===== src/rtl/sequenciador_if.sv =====
// Program-memory and status bus of the sequenciador.
// The master drives run and dado; the slave (the core) drives the rest.
interface sequenciador_if;
  logic       run;
  logic [7:0] dado;
  logic [4:0] endereco;
  logic [7:0] saida;
  logic       ocupado;
  logic       acabou;

  modport master (
    output run, dado,
    input  endereco, saida, ocupado, acabou
  );

  modport slave (
    input  run, dado,
    output endereco, saida, ocupado, acabou
  );
endinterface


===== src/rtl/sequenciador.sv =====
// Tiny accumulator sequencer: fetch/execute FSM over a 32-word program memory.
// Define SEQ_SUBROTINA_EN to enable single-level CALL (0110) / RET (0111).
module sequenciador (
  input logic           clk,
  input logic           reset,
  sequenciador_if.slave bus
);

  typedef enum logic [2:0] {
    PARADO,
    BUSCA,
    EXECUTA,
    ESPERA,
    FIM
  } state_e;

  state_e     state_q, state_d;
  logic [4:0] pc_q, pc_d;
  logic [7:0] ir_q, ir_d;
  logic [7:0] acc_q, acc_d;
  logic [3:0] cnt_q, cnt_d;
  logic [7:0] saida_q, saida_d;
  logic       ocupado_q, ocupado_d;
  logic       acabou_q, acabou_d;
`ifdef SEQ_SUBROTINA_EN
  logic [4:0] ret_q, ret_d;
`endif

  logic [3:0] opcode;
  logic [3:0] operando;

  assign opcode   = ir_q[7:4];
  assign operando = ir_q[3:0];

  always_comb begin
    state_d = state_q;
    pc_d    = pc_q;
    ir_d    = ir_q;
    acc_d   = acc_q;
    cnt_d   = cnt_q;
    saida_d = saida_q;
`ifdef SEQ_SUBROTINA_EN
    ret_d   = ret_q;
`endif
    unique case (state_q)
      PARADO, FIM: begin
        if (bus.run) begin
          state_d = BUSCA;
          pc_d    = 5'd0;
          acc_d   = 8'd0;
        end
      end
      BUSCA: begin
        ir_d    = bus.dado;
        pc_d    = pc_q + 5'd1;
        state_d = EXECUTA;
      end
      EXECUTA: begin
        state_d = BUSCA;
        case (opcode)
          4'h0: acc_d = {4'h0, operando};
          4'h1: acc_d = acc_q + {4'h0, operando};
          4'h2: acc_d = acc_q - {4'h0, operando};
          4'h3: saida_d = acc_q;
          4'h4: pc_d = {1'b0, operando};
          4'h5: if (acc_q == 8'd0) pc_d = {1'b0, operando};
`ifdef SEQ_SUBROTINA_EN
          4'h6: begin
            ret_d = pc_q;
            pc_d  = {1'b0, operando};
          end
          4'h7: pc_d = ret_q;
`endif
          4'hA: begin
            if (operando != 4'd0) begin
              cnt_d   = operando;
              state_d = ESPERA;
            end
          end
          4'hF: state_d = FIM;
          default: ;
        endcase
      end
      ESPERA: begin
        cnt_d = cnt_q - 4'd1;
        // a counter of 1 is the last extra cycle
        if (cnt_q <= 4'd1) state_d = BUSCA;
      end
      default: state_d = PARADO;
    endcase
    ocupado_d = (state_d == BUSCA) || (state_d == EXECUTA) ||
                (state_d == ESPERA);
    acabou_d  = (state_d == FIM);
  end

  always_ff @(posedge clk or posedge reset) begin
    if (reset) begin
      state_q   <= PARADO;
      pc_q      <= 5'd0;
      ir_q      <= 8'd0;
      acc_q     <= 8'd0;
      cnt_q     <= 4'd0;
      saida_q   <= 8'd0;
      ocupado_q <= 1'b0;
      acabou_q  <= 1'b0;
`ifdef SEQ_SUBROTINA_EN
      ret_q     <= 5'd0;
`endif
    end else begin
      state_q   <= state_d;
      pc_q      <= pc_d;
      ir_q      <= ir_d;
      acc_q     <= acc_d;
      cnt_q     <= cnt_d;
      saida_q   <= saida_d;
      ocupado_q <= ocupado_d;
      acabou_q  <= acabou_d;
`ifdef SEQ_SUBROTINA_EN
      ret_q     <= ret_d;
`endif
    end
  end

  assign bus.endereco = pc_q;
  assign bus.saida    = saida_q;
  assign bus.ocupado  = ocupado_q;
  assign bus.acabou   = acabou_q;

endmodule

===== src/flat_wrapper.sv =====
// flat-port wrapper written by rule: the top's interface ports become plain ports
module sequenciador_flat 
  (clk, reset, bus_run, bus_dado, bus_endereco, bus_saida, bus_ocupado, bus_acabou);
  sequenciador_if bus_i ();
  input logic clk;
  input logic reset;
  input wire logic [$bits(bus_i.run)-1:0] bus_run;
  input wire logic [$bits(bus_i.dado)-1:0] bus_dado;
  output wire logic [$bits(bus_i.endereco)-1:0] bus_endereco;
  output wire logic [$bits(bus_i.saida)-1:0] bus_saida;
  output wire logic [$bits(bus_i.ocupado)-1:0] bus_ocupado;
  output wire logic [$bits(bus_i.acabou)-1:0] bus_acabou;
  assign bus_i.run = bus_run;
  assign bus_i.dado = bus_dado;
  assign bus_endereco = bus_i.endereco;
  assign bus_saida = bus_i.saida;
  assign bus_ocupado = bus_i.ocupado;
  assign bus_acabou = bus_i.acabou;
  sequenciador u_core (.clk(clk), .reset(reset), .bus(bus_i));
endmodule

===== config.mk =====
export PLATFORM = ihp-sg13g2
export DESIGN_NAME = sequenciador_flat
export DESIGN_NICKNAME = d
export VERILOG_FILES = /design/src/rtl/sequenciador_if.sv /design/src/rtl/sequenciador.sv /design/src/flat_wrapper.sv
export SDC_FILE = /design/constraint.sdc
export NUM_CORES = 1
export LEC_CHECK = 0
export ABC_AREA = 1
export BUFFER_PORTS_ARGS = -buffer_cell sg13g2_buf_1
export CORE_ASPECT_RATIO = 1.2
export CORE_MARGIN = 25
export CORE_UTILIZATION = 25
export DETAILED_ROUTE_END_ITERATION = 6
export PLACE_DENSITY_LB_ADDON = 0.3
export SLEW_MARGIN = 40
export SYNTH_ARGS = -nofsm -noshare
export SYNTH_HDL_FRONTEND = slang
export SYNTH_SLANG_ARGS = --single-unit

===== constraint.sdc =====
create_clock -name clk -period 1.25 [get_ports clk]
set_input_delay 0.125 -clock clk [delete_from_list [all_inputs] [get_ports clk]]
set_output_delay 0.125 -clock clk [all_outputs]
set_load 0.02 [all_outputs]

# After elaboration in Yosys (flattened, before gate mapping)
# Index checks and enable logic that the tools add are counted.
[word_totals]
ff_bits = 38
latchBits = 0
mem_bits_rw = 0
mem_bits_ro = 0
inputBits = 11
memories = 0
[op_classes]
addsub = 4
multipliers = 0
div = 0
order_cmp = 1
n_eq_ne = 21
n_shift = 0
n_mux = 15
bitwise_logic = 0
reduce_logical = 14
[op_table]
columns = ["cell", "count"]
rows = [
  ["8-bit case mux with 3 select lines", 1],
  ["8-bit case mux with 2 select lines", 1],
  ["5-bit case mux with 3 select lines", 1],
  ["3-bit by 2-bit equality test with 1-bit output (second input constant)", 4],
  ["3-bit case mux with 4 select lines", 1],
  ["5-bit 2-to-1 mux", 2],
  ["5-bit case mux with 2 select lines", 1],
  ["8-bit by 4-bit adder with 8-bit output", 1],
  ["4-bit by 2-bit equality test with 1-bit output (second input constant)", 2],
  ["4-bit by 3-bit equality test with 1-bit output (second input constant)", 2],
  ["4-bit equality test (second input constant)", 2],
  ["8-bit logical NOT", 1],
  ["4-bit 2-to-1 mux", 2],
  ["8-bit 2-to-1 mux", 1],
  ["4-bit case mux with 2 select lines", 1],
  ["8-bit by 4-bit subtractor with 8-bit output", 1],
  ["3-bit by 1-bit equality test with 1-bit output (second input constant)", 2],
  ["3-bit equality test (second input constant)", 2],
  ["3-bit 2-to-1 mux", 2],
  ["3-bit case mux with 2 select lines", 1],
  ["3-bit AND reduction", 2],
  ["5-bit by 1-bit adder with 5-bit output (second input constant)", 1],
  ["4-bit by 1-bit equality test with 1-bit output (second input constant)", 1],
  ["4-bit by 1-bit <= comparator with 1-bit output (second input constant)", 1],
  ["other kinds (16)", 19],
]

# Logic depth before layout (Yosys ltp)
# Gate-level depths: netlist of run 1.
[logic_depth]
ltp_word = 7
ltp_mapped = 16

# Worst setup path before layout of run 1
# Ideal clock, no wire load.
[synth_path]
path_kind = "register to register"
start = "reg u_core.ir_q[5]"
end = "reg u_core.acc_q[7]"
setup_time_ns = 0.117
arrival_time_ns = 1.213
required_ns = 1.133
slack_ns = -0.080
path_stages_with_launch = 17
synth_period_minus_slack_ns = 1.330
cell_sequence = "dfrbpq_1 -> inv_4 -> nor2_2 -> nand2_2 -> nand2_1 -> nand2_2 -> nand3_1 -> a21oi_2 -> o21ai_1 -> nand2_1 -> nand2_2 -> nand3_1 -> nand3_1 -> nand2_1 -> nand2_1 -> nand3_1 -> nand2_1"
[synth_between]
elab_chain_len = 3
elab_cells_between_ends = 7
[synth_lines]
columns = ["element", "line_no", "text"]
rows = [
  ["start, declared", "sequenciador.sv:19", "logic [7:0] ir_q, ir_d;"],
  ["start signal, assigned", "sequenciador.sv:112", "ir_q <= ir_d;"],
  ["4-bit by 2-bit equality test with 1-bit output, or another cell as far along", "sequenciador.sv:60", "case (opcode)"],
  ["8-bit case mux with 3 select lines or 4-bit inequality test (tied branches)", "--", ""],
  ["8-bit case mux with 2 select lines or 3-bit AND reduction (tied branches)", "--", ""],
  ["end signal, assigned", "sequenciador.sv:101", "acc_q <= 8'd0;"],
  ["end signal, assigned", "sequenciador.sv:113", "acc_q <= acc_d;"],
  ["end, declared", "sequenciador.sv:20", "logic [7:0] acc_q, acc_d;"],
]
# Several ways; a longest one is shown, not always the timed one.
# A chain may end at the register's enable or synchronous reset.

# Worst setup path after layout of run 1
[layout_path]
start = "reg u_core.ir_q[5]"
end = "reg u_core.acc_q[6]"
# The elaborated chain is that of the path after synthesis.

==> impl_metrics.json, run 1 <==
{
  "syn_inst": 261,
  "syn_nets": 272,
  "synthFlopType": "dfrbpq_1",
  "setup_ws_ns": -0.1676,
  "route.metal3.wl_um": 3329,
  "cts_buffers": 9,
  "finalSetupTns_ns": -0.4862,
  "start_util": 0.2603,
  "core_region_area_um2": 14130,
  "htree_levels": 3,
  "dr.pass1.iters": 4,
  "drt-total-wl_um": 7538,
  "ir_drop_v": 0.01551,
  "slowest_stage": "dfrbpq_2",
  "status": "complete, but fails checks",
  "clk_pin_slew_ns": 0.04,
  "antenna_found_initial": 0,
  "min_delay_worst_endpoint": "u_core.ir_q[2]$_DFFE_PP0P_",
  "stdcell_count": 363,
  "skew_ns": 0.005537,
  "area_growth_pct": 24.22,
  "slew_viol_final": 0,
  "drive_gt1_frac": 0.1240,
  "fin_crit_sh": 1.134,
  "critPathLaunchType": "register",
  "vias": 1991,
  "fmax_ghz": 0.7054,
  "antenna_cells": 0,
  "grt_pass1_vias": 1993,
  "gp_congestion": 0.4821,
  "vias_per_cell": 5.485,
  "yosysSeqAreaShare": 0.4929,
  "dp.cells": 333,
  "netSwitchingPower_mw": 1.917,
  "multiInputGateArea_um2": 1593,
  "fill_cells": 1003,
  "max_cap_violations": 0,
  "setup_viol": 4,
  "period_minus_slack_ns": 1.418,
  "reg2reg_to": "u_core.acc_q[6]$_DFFE_PP0P_",
  "hpwl_um": 5829,
  "rsz0062_at_grt": "yes",
  "r2r_slack_ns": -0.17,
  "dp_slack_ns": -0.08125,
  "critPathKind": "reg -> reg",
  "worstPathRequired_ns": 1.34,
  "rows": 34,
  "ant_nets": 0,
  "grt-ovfl-total": 0,
  "drt-metal2-wl_um": 4082,
  "register_area_um2": 1822,
  "dieArea_um2": 29390,
  "critical_path.top_delay_family": "simple AND/OR/NAND/NOR gates",
  "worstPathMaxFanout": 5,
  "synth.ff_latch_count": 37,
  "nets": 369,
  "netSwitchingFraction": 0.3490,
  "p_per_area_nw_per_um2": 1203,
  "violations": "setup timing",
  "p_int_mw": 3.576,
  "synthDistinctLibCells": 25,
  "cpMostUsedCell": "o21ai_1",
  "rr_worst_depth": 14,
  "drc": 0,
  "r2r_start": "u_core.ir_q[5]$_DFFE_PP0P_",
  "cts_root_buf": "buf_4",
  "cp.arrival_ns": 1.51,
  "hold_violations": 0,
  "portBuffers": 25,
  "tap_cells": 0,
  "path_cells": "inv_4 -> nor2_2 -> nand2_2 -> o21ai_1 -> xnor2_1 -> nand2_1 -> o21ai_1 -> nand2_1 -> nand2_2 -> nand3_1 -> buf_1 -> nand3_1 -> nand3b_1 -> o21ai_1",
  "path_buf_inv": 2,
  "drt_first_iter_violations": 69,
  "wl_per_cell_um": 20.77,
  "pwr-share-seq": 0.451,
  "clk_latency_ns": 0.23,
  "grt_pass1_wl_um": 11810,
  "cp-end-kind": "register",
  "die_w_um": 160.7,
  "critPathMaxStageDelay_ns": 0.20,
  "leakage_nw": 604.2,
  "syn_area_um2": 3678,
  "finalPower_mw": 5.494,
  "drv_fanout": 0,
  "cts_tree": "built",
  "power_frac_comb": 0.439,
  "dr_wl_metal4_um": 126,
  "hold_slack_ns": 0.05202,
  "worstMarginPinSlew_ns": 0.2238,
  "hp-class": "in -> reg",
  "grt_start_max_net_pins": 9,
  "clock_sinks": 37,
  "p_clk_frac": 0.109,
  "cts_buffer_depth": 2,
  "avgSynthCellArea_um2": 14.09,
  "relSlewSlack": 0.9108,
  "track_usage": 0.03598,
  "ys_warn_count": 1,
  "min_from": "bus_dado[2]",
  "min_delay_path_depth": 3,
  "io_pins": 26,
  "fp.dieH_um": 182.9
}
==> Yosys cell counts, types with 2 or more instances <==
master	count	share of area
inv_1	43	0.064
nor2_2	2	0.0059
xnor2_1	6	0.024
o21ai_1	44	0.11
nand4_1	7	0.021
nor3_1	6	0.015
buf_1	7	0.014
nand3_1	23	0.057
dfrbpq_1	37	0.49
nand2_1	40	0.079
nand2_2	4	0.012
nor2_1	15	0.030
nand2b_1	5	0.012
a21oi_2	2	0.0079
and2_1	2	0.0049
a21oi_1	9	0.022
==> worst register-to-register path: cells and delay by family (launching register included) <==
kind                   cells  stage delay, ns
AND/OR/NAND/NOR            8            0.61
flip-flops                 1            0.20
AO/OA/AOI/OAI              3            0.20
XOR/XNOR                   1            0.14
buffers and inverters      2            0.13
==> sequential cells by signal (all words and copies together), names as in the netlist <==
signal	cells
u_core.ir_q	8
u_core.acc_q	8
u_core.bus.endereco	5
u_core.bus.saida	8
u_core.state_q	2
u_core.cnt_q	4
u_core.bus.acabou	1
u_core.bus.ocupado	1
==> layout make-up <==
class | count | area share
clock buffers | 13 | 0.03495
clock inverters | 3 | 0.003574
inverters | 44 | 0.05759
multi-input cells | 173 | 0.3487
flip-flops and latches | 37 | 0.3987
repair buffers | 93 | 0.1565
==> repair_timing <==
item	in CTS	in global routing
setup endpoints to repair	4	19
hold buffers	0	0
pin swaps	1	6
gates cloned	0	0
resized for setup	1	16
setup buffers	6	8
==> cells by family (layout without fill, tap and decap cells) <==
group | count (synthesis) | after routing | share of synthesized area
AND/OR/NAND/NOR | 108 | 108 | 0.2491
XOR/XNOR | 7 | 7 | 0.02763
multiplexers | 1 | 1 | 0.004933
flip-flops | 37 | 37 | 0.4929
AO/OA/AOI/OAI | 57 | 57 | 0.1450
buffers and inverters | 51 | 153 | 0.08042
==> worst max path at each step <==
| stage | from | end | slack (ns) | depth (start not counted) |
|---|---|---|---|---|
| floorplan | u_core.ir_q[5]$_DFFE_PP0P_ | u_core.acc_q[7]$_DFFE_PP0P_ | -0.05 | 16 |
| global placement | u_core.ir_q[5]$_DFFE_PP0P_ | u_core.acc_q[7]$_DFFE_PP0P_ | -0.08 | 15 |
| detailed placement | u_core.ir_q[5]$_DFFE_PP0P_ | u_core.acc_q[7]$_DFFE_PP0P_ | -0.08 | 15 |
| CTS | u_core.ir_q[5]$_DFFE_PP0P_ | u_core.acc_q[7]$_DFFE_PP0P_ | -0.1 | 15 |
| global route | u_core.ir_q[5]$_DFFE_PP0P_ | u_core.acc_q[7]$_DFFE_PP0P_ | -0.31 | 15 |
| finish | u_core.ir_q[5]$_DFFE_PP0P_ | u_core.acc_q[6]$_DFFE_PP0P_ | -0.17 | 14 |
==> cell usage in the layout (no fill, tap or decap) <==
cell	Yosys	routed
and2_1	2	2
inv_4	1	4
mux2_1	1	1
inv_2	0	1
nand2_2	4	7
dfrbpq_2	0	5
xnor2_1	6	6
nand3_1	23	23
buf_4	0	10
nand2b_1	5	5
a21oi_1	9	8
a21oi_2	2	3
xor2_1	1	1
nor2_1	15	13
nor2b_1	1	1
buf_2	0	9
nor3_2	1	1
nand2_1	40	37
nand3b_1	1	1
inv_1	43	42
buf_1	7	86
buf_8	0	1
dfrbpq_1	37	32
nor3_1	6	6
nand4_1	7	7
a21o_1	1	1
a22oi_1	1	1
nor2_2	2	4
nor4_1	1	1
o21ai_1	44	44
==> per-stage QoR <==
step,instance area (um^2),utilization
2_1_floorplan,3685,-
3_3_place_gp,4238,0.3000
3_5_place_dp,4238,0.3000
4_1_cts,4463,0.3160
5_1_grt,4569,0.3234
6_report,4569,0.3234
==> power by group through the flow <==
| stage | Clock [mW] | Combinational [mW] | Sequential [mW] |
|---|---|---|---|
| final | 0.601 | 2.41 | 2.48 |
| after global routing | 0.662 | 2.75 | 2.52 |
| after CTS | 0.620 | 2.33 | 2.47 |
| after detailed placement | 0 | 2.26 | 2.49 |
| after global placement | 0 | 2.24 | 2.48 |
| after floorplan | 0 | 1.38 | 2.58 |
==> per-layer routing <==
metal | vias to the layer above | GRT usage | part of all wire
Metal5 | - | 0 | 0
Metal4 | 0 | 0 | 0.017
Metal3 | 25 | 0.06038 | 0.44
Metal2 | 878 | 0.08631 | 0.54
Metal1 | 1088 | - | -
Note: power is estimated with default switching activity, not from simulation.
==> run 2: changes to the inputs <==
==> constraint.sdc (replaced) <==
create_clock -name clk -period 1.2 [get_ports clk]
set_input_delay 0.12 -clock clk [delete_from_list [all_inputs] [get_ports clk]]
set_output_delay 0.12 -clock clk [all_outputs]
set_load 0.02 [all_outputs]
==> impl_metrics.json, run 2 (synthesis results as in run 1) <==
{
  "status": "complete, but fails checks",
  "violations": "setup timing",
  "dieArea_um2": 29390,
  "ir_drop_v": 0.01707,
  "period_minus_slack_ns": 1.405,
  "antenna_found_initial": 0,
  "hold_buffers": 0,
  "leakage_nw": 601.4,
  "fmax_ghz": 0.7120,
  "hpwl_um": 5921,
  "most-common-layout-cells": "95 x buf_1, 44 x o21ai_1, 42 x inv_1",
  "setup_ws_ns": -0.2046,
  "clk_latency_ns": 0.23,
  "antenna_cells": 0,
  "track_usage": 0.03709,
  "cts_buffers": 9,
  "htree_levels": 3,
  "drive_gt1_frac": 0.1596,
  "rows": 34,
  "nets": 382,
  "cts_buffer_depth": 2,
  "fin_crit_sh": 1.170,
  "gp_congestion": 0.4807,
  "fin_util": 0.3351,
  "stdcell_count": 376,
  "tap_cells": 0,
  "vias": 1967,
  "hold_violations": 0,
  "ant_nets": 0,
  "fp.dieH_um": 182.9,
  "grt_pass1_wl_um": 12130,
  "grt-ovfl-total": 0,
  "dr.pass1.iters": 4,
  "critPathKind": "reg -> reg",
  "portBuffers": 25,
  "cp-end-kind": "register",
  "clk_pin_slew_ns": 0.05,
  "hold_slack_ns": 0.03976,
  "die_w_um": 160.7,
  "worstMarginPinSlew_ns": 0.2213,
  "area_growth_pct": 28.71,
  "fill_cells": 975,
  "vias_per_cell": 5.231,
  "dr_wl_metal4_um": 118,
  "final_area_um2": 4734,
  "rsz0062_at_grt": "yes",
  "grt_pass1_vias": 2046,
  "drt_first_iter_violations": 46,
  "core_region_area_um2": 14130,
  "hp-class": "in -> reg",
  "critPathLaunchType": "register",
  "grt_start_max_net_pins": 9,
  "dp.cells": 348,
  "clock_sinks": 37,
  "dpl_cell_area_um2": 4358,
  "setup_viol": 6,
  "finalPower_mw": 6.032,
  "cts_root_buf": "buf_4",
  "relSlewSlack": 0.9117,
  "layout_commonest_cell": "buf_1",
  "start_util": 0.2603,
  "drt-total-wl_um": 7614,
  "drv_fanout": 0,
  "cp.arrival_ns": 1.51,
  "skew_ns": 0.004791,
  "route.metal3.wl_um": 3375,
  "p_per_area_nw_per_um2": 1274,
  "slew_viol_final": 0,
  "worstPathMaxFanout": 5,
  "cts_tree": "built",
  "drt-metal2-wl_um": 4120,
  "wl_per_cell_um": 20.25,
  "drc": 0,
  "worstPathRequired_ns": 1.30,
  "io_pins": 26,
  "max_cap_violations": 0
}
## run 2: power breakdown
part           switching [mW]  total (mW)  internal [mW]
Combinational            1.61        2.82           1.21
Sequential              0.183        2.58           2.40
Clock                   0.313       0.633          0.320
Total                    2.10        6.03           3.93
## run 2: worst max-delay path: stages (launching register included)
cell and delay [ns]:
dfrbpq_2 0.20, inv_4 0.03, nor2_2 0.06, nand2_2 0.09
o21ai_1 0.07, xnor2_1 0.16, nor2_2 0.06, o21ai_1 0.11
nand2_1 0.08, nand2_2 0.04, buf_1 0.08, buf_8 0.08
a21oi_2 0.06, a21oi_2 0.07, o21ai_1 0.05, o21ai_1 0.04
## run 2: path summary, 6_finish.rpt
| path | slack (ns) | cells past startpoint | start | to |
|---|---|---|---|---|
| max | -0.20 | 15 | u_core.ir_q[5]$_DFFE_PP0P_ | u_core.acc_q[5]$_DFFE_PP0P_ |
| min | 0.04 | 3 | bus_dado[7] | u_core.ir_q[7]$_DFFE_PP0P_ |
| max reg2reg | -0.20 | 15 | u_core.ir_q[5]$_DFFE_PP0P_ | u_core.acc_q[5]$_DFFE_PP0P_ |
| min reg2reg | 0.29 | 2 | u_core.bus.saida[7]$_DFFE_PP0P_ | u_core.bus.saida[7]$_DFFE_PP0P_ |
| max in group asynchronous | 0.66 | 3 | reset | u_core.acc_q[2]$_DFFE_PP0P_ |
| min in group asynchronous | 0.25 | 2 | reset | u_core.acc_q[4]$_DFFE_PP0P_ |
## run 2: area by class of cell
cell class	instances	area, um^2	area share
Sequential cell	37	1825	0.3856
Multi-Input combinational cell	173	1637	0.3457
Timing Repair Buffer	106	836.4	0.1767
Inverter	44	259.5	0.05481
Clock buffer	13	159.7	0.03373
Clock inverter	3	16.33	0.003450
## run 2: metal layers
layer   share of wire  GRT usage
Metal3           0.44    0.06180
Metal5              0          0
Metal2           0.54    0.08876
Metal4          0.015  0.0007665
## run 2: stage by stage
stage	worst slack [ns]	TNS, ns
2_1_floorplan	-0.1030	-0.2050
3_3_place_gp	-0.1154	-0.3274
3_5_place_dp	-0.1540	-0.4459
4_1_cts	-0.1710	-0.6259
5_1_grt	-0.3408	-1.621
6_report	-0.2046	-0.8260
## run 2: repair_timing
item,in CTS,in global routing
hold endpoints to repair,0,0
setup buffers,9,7
pin swaps,5,8
resized for setup,7,25
setup endpoints to repair,6,14
